--- src/rtl/rc_filter_pkg.sv ---
// Shared constants, enums and the RC coefficient helper for the multichannel RC filter.
package rc_filter_pkg;

    localparam int Q_FRAC = 16;

    typedef enum logic {RC_HP = 1'b0, RC_LP = 1'b1} mode_e;

    typedef enum logic [1:0] {S_IDLE, S_RUN, S_DONE} state_e;

    // HP uses RC/(RC+dt), LP uses dt/(RC+dt), both as 18-bit unsigned Q16.
    function automatic logic [17:0] rc_coef(input longint r, input longint c_35_shifted,
                                            input longint sample_rate, input int mode);
        longint rc_32;
        longint dt_32;
        longint num;
        rc_32 = (r * c_35_shifted) >>> 3;
        dt_32 = (longint'(1) << 32) / sample_rate;
        num   = (mode == 1) ? dt_32 : rc_32;
        return 18'((num << Q_FRAC) / (rc_32 + dt_32));
    endfunction

endpackage

--- src/rtl/lfsr8.sv ---
// 8-bit maximal-length Fibonacci LFSR, advanced one step per request.
module lfsr8 (
    input  logic       clk,
    input  logic       rst_n,
    input  logic       step,
    output logic [7:0] value
);
    always_ff @(posedge clk) begin
        if (!rst_n)
            value <= 8'h01;
        else if (step)
            value <= {value[6:0], value[7] ^ value[5] ^ value[4] ^ value[3]};
    end
endmodule

--- src/rtl/rc_filter_datapath.sv ---
// Two-stage channel-agnostic filter pipe: registered difference, then multiply/shift/saturate.
module rc_filter_datapath
    import rc_filter_pkg::*;
#(
    parameter int          DATA_W = 16,
    parameter int          IW     = 1,
    parameter mode_e       FMODE  = RC_HP,
    parameter logic [17:0] COEF   = 18'd0
) (
    input  logic                     clk,
    input  logic                     rst_n,
    input  logic                     issue,
    input  logic [IW-1:0]            idx,
    input  logic signed [DATA_W-1:0] x,
    input  logic signed [DATA_W-1:0] y,
    input  logic signed [DATA_W:0]   x_prev,
    output logic                     res_vld,
    output logic [IW-1:0]            res_idx,
    output logic signed [DATA_W-1:0] res
);
    localparam int STAGES = 1;
    localparam int DW     = DATA_W + 2;
    localparam int PW     = DATA_W + 20;
    localparam int AW     = DATA_W + 4;
    localparam logic signed [AW-1:0] MAXV = AW'((64'sd1 <<< (DATA_W - 1)) - 64'sd1);
    localparam logic signed [AW-1:0] MINV = ~MAXV;

    logic [STAGES:1]          vld_pipe;
    logic signed [DW-1:0]     diff_c;
    logic signed [DW-1:0]     diff_q;
    logic signed [DATA_W-1:0] y_q;
    logic [IW-1:0]            idx_q;
    logic signed [PW-1:0]     prod;
    logic signed [AW-1:0]     acc;

    always_comb begin
        if (FMODE == RC_LP)
            diff_c = DW'(x) - DW'(y);
        else
            diff_c = DW'(y) + DW'(x) - DW'(x_prev);
    end

    always_ff @(posedge clk) begin
        if (!rst_n) begin
            vld_pipe <= '0;
            diff_q   <= '0;
            y_q      <= '0;
            idx_q    <= '0;
        end else begin
            vld_pipe <= issue;
            if (issue) begin
                diff_q <= diff_c;
                y_q    <= y;
                idx_q  <= idx;
            end
        end
    end

    // Coefficient is unsigned, so it gets a zero sign bit before the signed multiply.
    assign prod = PW'($signed({1'b0, COEF})) * PW'(diff_q);

    always_comb begin
        if (FMODE == RC_LP)
            acc = AW'(y_q) + AW'(prod >>> Q_FRAC);
        else
            acc = AW'(prod >>> Q_FRAC);
        if (acc > MAXV)
            res = MAXV[DATA_W-1:0];
        else if (acc < MINV)
            res = MINV[DATA_W-1:0];
        else
            res = acc[DATA_W-1:0];
    end

    assign res_vld = vld_pipe[STAGES];
    assign res_idx = idx_q;
endmodule

--- src/rtl/rc_filter_multichannel.sv ---
// N-channel first-order RC filter; one shared multiplier walks the channels after each sample strobe.
module rc_filter_multichannel
    import rc_filter_pkg::*;
#(
    parameter int SAMPLE_RATE   = 48000,
    parameter int R             = 47000,
    parameter int C_35_SHIFTED  = 1615,
    parameter int CHANNELS      = 2,
    parameter int DATA_W        = 16,
    parameter int MODE          = 0,
    parameter int COEF_OVERRIDE = 0,
    parameter int DITHER        = 1
) (
    input  logic                         clk,
    input  logic                         I_RSTn,
    input  logic                         audio_clk_en,
    input  logic [CHANNELS*DATA_W-1:0]   in,
    output logic [CHANNELS*DATA_W-1:0]   out,
    output logic                         out_valid,
    output logic                         busy,
    output logic                         overrun
);
    localparam int          IW    = (CHANNELS > 1) ? $clog2(CHANNELS) : 1;
    localparam mode_e       FMODE = (MODE == 1) ? RC_LP : RC_HP;
    localparam logic [17:0] COEF  = (COEF_OVERRIDE != 0) ? 18'(COEF_OVERRIDE)
                                  : rc_coef(R, C_35_SHIFTED, SAMPLE_RATE, MODE);

    state_e                   state;
    logic [IW-1:0]            ch;
    logic signed [DATA_W-1:0] snap   [CHANNELS];
    logic signed [DATA_W-1:0] y      [CHANNELS];
    logic signed [DATA_W:0]   x_prev [CHANNELS];
    logic [7:0]               lfsr_q;
    logic signed [DATA_W:0]   dith;
    logic                     accept;
    logic                     res_vld;
    logic [IW-1:0]            res_idx;
    logic signed [DATA_W-1:0] res;

    assign accept = audio_clk_en && !busy;

    lfsr8 u_lfsr (
        .clk   (clk),
        .rst_n (I_RSTn),
        .step  (accept),
        .value (lfsr_q)
    );

    // Top two LFSR bits minus 2 give a dither of -2..+1, shared by every channel of a sample.
    assign dith = (DITHER != 0 && FMODE == RC_HP)
                ? (DATA_W+1)'($signed({1'b0, lfsr_q[7:6]}) - 3'sd2) : '0;

    rc_filter_datapath #(
        .DATA_W (DATA_W),
        .IW     (IW),
        .FMODE  (FMODE),
        .COEF   (COEF)
    ) u_dp (
        .clk     (clk),
        .rst_n   (I_RSTn),
        .issue   (state == S_RUN),
        .idx     (ch),
        .x       (snap[ch]),
        .y       (y[ch]),
        .x_prev  (x_prev[ch]),
        .res_vld (res_vld),
        .res_idx (res_idx),
        .res     (res)
    );

    always_ff @(posedge clk) begin
        if (!I_RSTn) begin
            state     <= S_IDLE;
            ch        <= '0;
            busy      <= 1'b0;
            out_valid <= 1'b0;
            overrun   <= 1'b0;
            out       <= '0;
            for (int c = 0; c < CHANNELS; c++) begin
                snap[c]   <= '0;
                y[c]      <= '0;
                x_prev[c] <= '0;
            end
        end else begin
            out_valid <= 1'b0;
            if (audio_clk_en && busy)
                overrun <= 1'b1;
            if (res_vld)
                y[res_idx] <= res;
            case (state)
                S_IDLE: begin
                    if (audio_clk_en) begin
                        for (int c = 0; c < CHANNELS; c++)
                            snap[c] <= in[c*DATA_W +: DATA_W];
                        busy  <= 1'b1;
                        ch    <= '0;
                        state <= S_RUN;
                    end
                end
                S_RUN: begin
                    x_prev[ch] <= (DATA_W+1)'(snap[ch]) + dith;
                    if (ch == IW'(CHANNELS - 1))
                        state <= S_DONE;
                    else
                        ch <= ch + IW'(1);
                end
                S_DONE: begin
                    // Wait for the final channel to leave the multiplier stage.
                    if (!res_vld) begin
                        for (int c = 0; c < CHANNELS; c++)
                            out[c*DATA_W +: DATA_W] <= y[c];
                        out_valid <= 1'b1;
                        busy      <= 1'b0;
                        state     <= S_IDLE;
                    end
                end
                default: state <= S_IDLE;
            endcase
        end
    end
endmodule

--- config.mk ---
export PLATFORM = asap7
export DESIGN_NAME = rc_filter_multichannel
export DESIGN_NICKNAME = d
export VERILOG_FILES = /design/src/rtl/rc_filter_pkg.sv /design/src/rtl/lfsr8.sv /design/src/rtl/rc_filter_datapath.sv /design/src/rtl/rc_filter_multichannel.sv
export SDC_FILE = /design/constraint.sdc
export NUM_CORES = 1
export LEC_CHECK = 0
export BUFFER_PORTS_ARGS = -buffer_cell BUFx3_ASAP7_75t_R
export CORE_MARGIN = 1.2
export CORE_UTILIZATION = 68
export CORNER = TC
export CTS_BUF_LIST = BUFx4_ASAP7_75t_R BUFx8_ASAP7_75t_R BUFx16f_ASAP7_75t_R
export DETAILED_ROUTE_END_ITERATION = 7
export PLACE_DENSITY = 0.89
export SETUP_SLACK_MARGIN = 20.0
export SYNTH_ARGS = -nofsm -noshare
export SYNTH_HDL_FRONTEND = slang
export SYNTH_HIERARCHICAL = 1
export SYNTH_MINIMUM_KEEP_SIZE = 0
export SYNTH_SLANG_ARGS = --single-unit
--- constraint.sdc ---
# times in ps, capacitances in fF
create_clock -name clk -period 2500 [get_ports clk]
set_input_delay 375 -clock clk [delete_from_list [all_inputs] [get_ports clk]]
set_output_delay 375 -clock clk [all_outputs]
set_load 10 [all_outputs]
* Yosys cells after proc, flatten, opt, wreduce, memory -nomap -nowiden *
Memories as Yosys holds them, arrays and structs flattened. A register that Yosys moved wholly into a read port is not among the register bits.
Index checks and enable logic that the tools add are counted.

storage, ports and cells
  bits in registers = 34
  bits in writable memories = 98
  logic and storage cells = 84
  memories kept = 3

memories
  name    words  bits a word  read ports  clocked after memory_dff  wr ports  line                          text
  x_prev  2      17           1           1                         2         rc_filter_multichannel.sv:32  logic signed [DATA_W:0] x_prev [CHANNELS];
  snap    2      16           1           1                         2         rc_filter_multichannel.sv:30  logic signed [DATA_W-1:0] snap [CHANNELS];
  y       2      16           3           3                         2         rc_filter_multichannel.sv:31  logic signed [DATA_W-1:0] y [CHANNELS];

cells by class
  bitwise gates (word level) = 6
  reductions and logical operators = 15
  multiply operators = 1
  multiplexer cells = 38
  add/sub/neg operators = 5
  order comparisons = 2
  equal/unequal tests = 5

operators by type and width
  cell                    count
  $mux 16                 5
  $mul 17x18->35 const A  1
  $mux 1                  26
  $gt 20x16->1 const B    1
  $lt 20x16->1 const B    1
  $sub 17x17->18          1
  $add 16x16->17          1
  $add 16x3->17           1
  $mux 17                 1
  $reduce_or 17->1        1
  $reduce_or 16->1        1
  $mux 2                  3
  $ne 2x2->1 const B      3
  $pmux 2 s3              1
  $reduce_and 2->1        3
  $reduce_and 3->1        2
  $pmux 1 s2              2
  $reduce_bool 2->1       2
  $logic_not 1->1         3
  $sub 2x2->3 const B     1
  $xor 1x1->1             3
  $eq 2x1->1 const B      1
  $eq 2x2->1 const B      1
  $logic_and 1x1->1       2
  4 further kinds         5

* Depth between registers and ports, before layout *
Gate-level depths: netlist of run 1.

  word-level depth = 6
  mapped depth = 31
  depth with buffers taken out = 30

* By module *
The synthesis of run 1 kept the hierarchy.

modules (own cells, without submodules)
  module                  sequential area each (um^2)  instances  cells each  area each (um^2)
  rc_filter_datapath      5.832                        1          1,050       122.793
  rc_filter_multichannel  39.949                       1          828         100.529
  lfsr8                   2.333                        1          39          5.220

* Worst setup path before layout of run 1 *
OpenSTA, ideal clock, no wires.

  kind = reg-to-reg
  start point = register u_dp.diff_q[14]
  end point = memory y[0][11]
  arrival = 948.7 ps
  required time = 2,494.2 ps
  cell stages (with the launch flop) = 24
  buffers on the path = 2
  slack = 1,545.5 ps
  cell sequence = DFFHQNx1 > BUFx2 > INVx1 > FAx1 > XNOR2x2 > XNOR2x2 > FAx1 > INVx1 > FAx1 > INVx1 > FAx1 > INVx1 > FAx1 > XOR2x2 > NAND2x1 > OR4x1 > OA211x2 > AO221x1 > MAJx2 > XNOR2x1 > OA21x2 > BUFx6f > AO21x2 > AO21x1

RTL lines
  element                 line                          text
  from (decl)             rc_filter_datapath.sv:30      logic signed [DW-1:0] diff_q;
  from (signal assigned)  rc_filter_datapath.sv:52      diff_q <= diff_c;
  to (decl)               rc_filter_multichannel.sv:31

==> results.sh, run 1 <==
export IMPL_fillers=1450
export IMPL_period_needed_ps=1066
export IMPL_place_congestion=0.642
export IMPL_n_antenna_cell=0
export IMPL_final_hold_violation_count=0
export IMPL_post_synth_top_count_cell="INVx1"
export IMPL_fmax_ghz=0.938
export IMPL_first_pass_iters=6
export IMPL_rsz0062_at_grt="false"
export IMPL_wl_um=4500
export IMPL_hold_class="flip-flop to flip-flop"
export IMPL_h_tree_depth=4
export IMPL_drc=0
export IMPL_worstHoldEndpoint="x_prev[0][2]"
export IMPL_yosysSeqAreaShare=0.211
export IMPL_synth_avg_cell_area_sq_um=0.119
export IMPL_regArea_sq_um=48.1
export IMPL_ys_flop_type="DFFHQNx1"
export IMPL_fin_tns_setup_ps=0
export IMPL_cts_sinks=165
export IMPL_grt_pass1_vias=14900
export IMPL_required_ps=2590
export IMPL_synth_area_sq_um=229
export IMPL_worstReg2RegEnd="u_dp/diff_q[17]"
export IMPL_slowest_stage="FAx1"
export IMPL_ant_nets=0
export IMPL_root_buffer="BUFx4"
export IMPL_clk_latency_ps=109
export IMPL_slew_violations=0
export IMPL_wl_m4_um=559
export IMPL_drt_iter0_markers=547
export IMPL_maxCapViolations=0
export IMPL_yosys_warnings=34
export IMPL_dr_wl_m3_um=2420
export IMPL_die_h_um=20.7
export IMPL_worstHoldStart="x_prev[0][2]"
export IMPL_cts_resized=0
export IMPL_grt_use_total=0.127
export IMPL_synth_seq_cells=165
export IMPL_synth_area_leader_cell="DFFHQNx1"
export IMPL_port_buffers=69
export IMPL_vias=15800
export IMPL_critical_path_class="flip-flop to flip-flop"
export IMPL_io_pins=70
export IMPL_grt_pass1_wl_um=7220
export IMPL_startpoint_type="flip-flop"
export IMPL_outcome="complete, no violations"
export IMPL_synth_top_cell_area_share=0.211
export IMPL_cts_tree="done"
export IMPL_drive_above_1_share=0.329
export IMPL_hold_depth=1
export IMPL_die_area_sq_um=430
export IMPL_regToRegSetupSlack_ps=1434
export IMPL_coreArea_sq_um=330
export IMPL_cp_arrival_ps=1157
export IMPL_cts_clk_slew_worst_paths_ps=15
export IMPL_wire_per_inst_um=2.18
export IMPL_cts_setup_buffers=0
export IMPL_cts_buffers=17
export IMPL_max_slew_margin_rel=0.0240
export IMPL_synth_area_top_cells="DFFHQNx1 (21%), FAx1 (15%), XNOR2x2 (8.8%), INVx1 (7.2%), NAND2x1 (5.3%)"
export IMPL_worstMarginPinSlew_ps=312
export IMPL_area_growth_pct=4.56
export IMPL_async_reset_ff_frac=0
export IMPL_place_area_sq_um=231
export IMPL_start_util=0.692
export IMPL_vias_per_cell=7.67
export IMPL_setup_viol=0
export IMPL_synth_top_cells_by_count="INVx1 (375), FAx1 (173), DFFHQNx1 (165), NAND2x1 (138), AO21x1 (135)"
export IMPL_grt_max_degree=103
export IMPL_critPathCaptureType="flip-flop"
export IMPL_fin_crit_sh=0.427
export IMPL_rr_worst_depth=28
export IMPL_path_max_fanout=65
export IMPL_syn_nets=2125
export IMPL_grt_overflow=0
export IMPL_slowest_delay_ps=98
export IMPL_fin_worst_skew_ps=8.02
export IMPL_path_common_cell="FAx1"
export IMPL_nets=2121
export IMPL_wl_m2_um=1420
export IMPL_final_area_sq_um=239
export IMPL_netlist_instances=1917
export IMPL_cts_hold_buf=0
export IMPL_multi_input_area_sq_um=156
export IMPL_dieWidth_um=20.7
export IMPL_cts_buffer_depth=2
export IMPL_dp_hpwl_um=3490
export IMPL_yosysUniqueCellTypes=41
export IMPL_num_rows=67
-- how the worst max path moves through the flow --
stage	to	cells past startpoint	from
3_5_place_dp	y[1][10]	19	u_dp/diff_q[8]
4_1_cts	y[0][2]	19	u_dp/diff_q[8]
5_1_grt	u_dp/diff_q[17]	29	flip-flop
2_1_floorplan	y[0][11]	23	u_dp/diff_q[14]
6_report	u_dp/diff_q[17]	28	flip-flop
3_3_place_gp	y[0][14]	21	u_dp/diff_q[1]
-- registers in the layout, summed over array words and instances (netlist names), 2 cells and up, named ones only --
name	cells
x_prev	34
snap	32
out	32
u_lfsr/value	8
state	2
u_dp/diff_q	18
y	32
-- routing by layer --
metal / global-route usage / vias up / share of wire
M1: - / 5704 / -
M2: 0.274 / 8819 / 0.31
M3: 0.280 / 1189 / 0.54
M4: 0.0352 / 92 / 0.12
M5: 0.0265 / 0 / 0.023
M6: 0 / 0 / 0
M7: 0 / - / 0
-- through the flow --
step	worst slack, ps	std cells	hold WS (ps)	utilization
finish	1434	2060	54.1	0.724
global route	1404	2060	55.1	0.724
CTS	1449	2060	54.1	0.724
detailed placement	1458	2028	51.7	0.701
global placement	1485	2028	51.3	0.701
floorplan	1546	1917	49.9	-
-- final cells by class --
class,instances,area share
Multi-Input combinational cell,1272,0.653
Clock buffer,24,0.0286
Sequential cell,165,0.201
Inverter,379,0.0696
Timing Repair Buffer,78,0.0286
Tap cell,134,0.0164
Clock inverter,8,0.00275
-- worst max-delay path, delay by kind of cell (launching register included) --
family                   cells  cell delay, ps
adder cells (fa/ha/maj)     15             523
buffers and inverters        8             211
flip-flops                   1              97
AO/OA/AOI/OAI                2              59
AND/OR/NAND/NOR              2              51
XOR/XNOR                     1              44
-- layout by cell type, fill, tap and decap left out, types with 6 or more instances in the layout --
cell type	netlist	routed
AND2x2	66	66
FAx1	173	173
INVx1	375	375
OR4x1	10	10
AND4x1	8	8
XOR2x2	54	54
NOR2x1	58	58
AO21x1	135	135
OAI21x1	19	19
MAJx2	39	39
AO22x1	47	47
NAND2x1	138	138
OA211x2	71	71
AO21x2	8	8
AOI21x1	7	7
BUFx3	2	78
OR2x2	48	48
XNOR2x1	6	6
OR3x1	46	46
OA21x2	94	94
DFFHQNx1	165	164
AND3x1	86	86
XNOR2x2	125	125
BUFx16f	0	19
-- cells by family after synthesis --
kind of cell,synth area share
simple gates,0.180
fa+ha+maj,0.177
compound gates,0.193
buf+inv,0.107
flops,0.211
xor+xnor,0.132
Power of run 1 is not shown: default switching activity piles up to over one toggle a cycle in this logic, so the estimate is an artifact.
==> run 2: changes to the inputs <==
--- a/config.mk
+++ b/config.mk
@@ -7,11 +7,11 @@
 export LEC_CHECK = 0
 export BUFFER_PORTS_ARGS = -buffer_cell BUFx3_ASAP7_75t_R
 export CORE_MARGIN = 1.2
-export CORE_UTILIZATION = 68
+export CORE_UTILIZATION = 63
 export CORNER = TC
 export CTS_BUF_LIST = BUFx4_ASAP7_75t_R BUFx8_ASAP7_75t_R BUFx16f_ASAP7_75t_R
 export DETAILED_ROUTE_END_ITERATION = 7
-export PLACE_DENSITY = 0.89
+export PLACE_DENSITY = 0.83
 export SETUP_SLACK_MARGIN = 20.0
 export SYNTH_ARGS = -nofsm -noshare
 export SYNTH_HDL_FRONTEND = slang
==> constraint.sdc (replaced) <==
# times in ps, capacitances in fF
create_clock -name clk -period 1019 [get_ports clk]
set_input_delay 152.85 -clock clk [delete_from_list [all_inputs] [get_ports clk]]
set_output_delay 152.85 -clock clk [all_outputs]
set_load 10 [all_outputs]
==> run 2 against run 1 <==
Against the previous run:
- first-iteration DRC count down 14%
- maximum frequency up 10%
- critical path depth down 8
- cell count up 2.1%
- die area up 7.0%
- core utilization down 3.6 points
- cell area up 1.6%
- global-route usage down 0.86 points
- non-clock buffer count up 40
- worst setup slack worse by 1400 ps
- sequential share of layout area down 0.32 points
- critical path type unchanged
- largest cell class unchanged
==> results.sh, run 2 (same netlist as run 1, synthesis figures left out) <==
export IMPL_grt_overflow=0
export IMPL_hold_class="flip-flop to flip-flop"
export IMPL_n_antenna_cell=0
export IMPL_grt_pass1_wl_um=7200
export IMPL_grt_pass1_vias=14600
export IMPL_worstMarginPinSlew_ps=264
export IMPL_cp_arrival_ps=1068
export IMPL_regMostFlops="x_prev"
export IMPL_cts_buffers=17
export IMPL_final_common_cell="INVx1"
export IMPL_path_common_cell="FAx1"
export IMPL_cp_depth=20
export IMPL_slowest_stage="FAx1"
export IMPL_wire_per_inst_um=2.12
export IMPL_port_buffers=69
export IMPL_num_rows=69
export IMPL_root_buffer="BUFx4"
export IMPL_crit_chain="FAx1 > BUFx3 > XNOR2x2 > XNOR2x2 > FAx1 > INVx1 > FAx1 > FAx1 > FAx1 > XOR2x2 > NAND2x2 > OA21x2 > OR4x1 > OA211x2 > AO221x1 > MAJx2 > XNOR2x1 > AO21x2 > AO21x1 > AO21x1"
export IMPL_fmax_ghz=1.03
export IMPL_setup_viol=0
export IMPL_clk_latency_ps=111
export IMPL_fin_crit_sh=0.951
export IMPL_wl_um=4460
export IMPL_h_tree_depth=4
export IMPL_dp_hpwl_um=3530
export IMPL_place_congestion=0.613
export IMPL_grt_max_degree=97
export IMPL_drive_above_1_share=0.342
export IMPL_fin_worst_skew_ps=8.78
export IMPL_fin_tns_setup_ps=0
export IMPL_critical_path_class="flip-flop to flip-flop"
export IMPL_placedCellCount=2061
export IMPL_fillers=1709
export IMPL_cts_clk_slew_worst_paths_ps=16
export IMPL_cts_buffer_depth=2
export IMPL_ant_nets=0
export IMPL_hold_depth=1
export IMPL_drt_iter0_markers=471
export IMPL_critPathCaptureType="flip-flop"
export IMPL_die_area_sq_um=460
export IMPL_area_growth_pct=6.25
export IMPL_fin_cells=2104
export IMPL_startpoint_type="flip-flop"
export IMPL_path_max_fanout=15
export IMPL_cp_top_family="adder cells"
export IMPL_cts_sinks=165
export IMPL_required_ps=1119
export IMPL_cts_tree="done"
export IMPL_period_needed_ps=969
export IMPL_slowest_delay_ps=102
export IMPL_nets=2161
export IMPL_coreArea_sq_um=353
export IMPL_start_util=0.647
export IMPL_max_slew_margin_rel=0.176
export IMPL_drc=0
export IMPL_rr_worst_depth=20
export IMPL_die_h_um=21.4
export IMPL_largest_reg_flops=34
export IMPL_vias_per_cell=7.51
export IMPL_mostFrequentLayoutCells="INVx1 (375), FAx1 (173), DFFHQNx1 (164)"
export IMPL_dieWidth_um=21.4
export IMPL_final_hold_violation_count=0
export IMPL_cts_resized=0
export IMPL_maxCapViolations=0
export IMPL_first_pass_iters=4
export IMPL_rsz0062_at_grt="true"
export IMPL_vias=15800
export IMPL_path_buf_inv=2
export IMPL_slew_violations=0
export IMPL_outcome="complete, no violations"
export IMPL_grt_use_total=0.119
export IMPL_cts_hold_buf=0
export IMPL_io_pins=70
-- run 2: cell count changes in the layout (fill, tap and decap cells not counted) --
cell | previous run | this run
BUFx3 | 78 | 116
INVx3 | 5 | 4
CKINVDCx5p33 | 0 | 1
CKINVDCx6p67 | 0 | 1
BUFx16f | 19 | 18
INVx5 | 0 | 2
BUFx6f | 0 | 2
BUFx8 | 3 | 1
-- run 2: worst reg2reg max path, stage delays in order, from the launching register on --
cell and delay (ps):
DFFHQNx1 93, FAx1 77, BUFx3 31, XNOR2x2 30, XNOR2x2 38, FAx1 44, INVx1 22, FAx1 75
FAx1 85, FAx1 102, XOR2x2 60, NAND2x2 13, OA21x2 27, OR4x1 32, OA211x2 40, AO221x1 32
MAJx2 31, XNOR2x1 23, AO21x2 45, AO21x1 38, AO21x1 24
-- run 2: metal layers --
metal	track usage	vias up	wire length (um)
M7	0	-	0
M6	0	0	0
M5	0.0180	0	75
M4	0.0294	76	513
M3	0.255	1126	2330
M2	0.272	8817	1540
M1	-	5781	-
-- run 2: cell type report --
class                      count  area, sq um  area share
clock inverter                11         1.46     0.00600
timing repair buffer         118         10.4      0.0430
tap                          138         4.02      0.0166
clock buffer                  21         6.15      0.0253
sequential                   165         48.1       0.198
multi-input combinational   1272          156       0.642
inverter                     379         16.6      0.0685
-- run 2: metrics by stage --
| step | setup slack [ps] | util | area, sq um | hold slack (ps) |
|---|---|---|---|---|
| after CTS | 25.4 | 0.685 | 242 | 53.4 |
| after floorplan | 64.5 | - | 229 | 49.9 |
| after global placement | 47.4 | 0.663 | 234 | 51.1 |
| after global routing | 14.0 | 0.688 | 243 | 55.2 |
| after detailed placement | 28.4 | 0.663 | 234 | 52.6 |
| final | 50.1 | 0.688 | 243 | 54.0 |
-- run 2: path summary, 6_finish.rpt --
check                                    start      endpoint  slack [ps]
worst min-delay path              x_prev[0][2]  x_prev[0][2]          54
worst max-delay path            u_dp/diff_q[8]       y[1][2]          50
worst min register to register    x_prev[0][2]  x_prev[0][2]          54
worst max register to register  u_dp/diff_q[8]       y[1][2]          50
-- run 2: timing repair --
item	4_1_cts	5_1_grt
hold endpoints to repair	0	0
setup buffers	0	11
setup endpoints to repair	0	32
Power of run 2 is left out for the same reason.
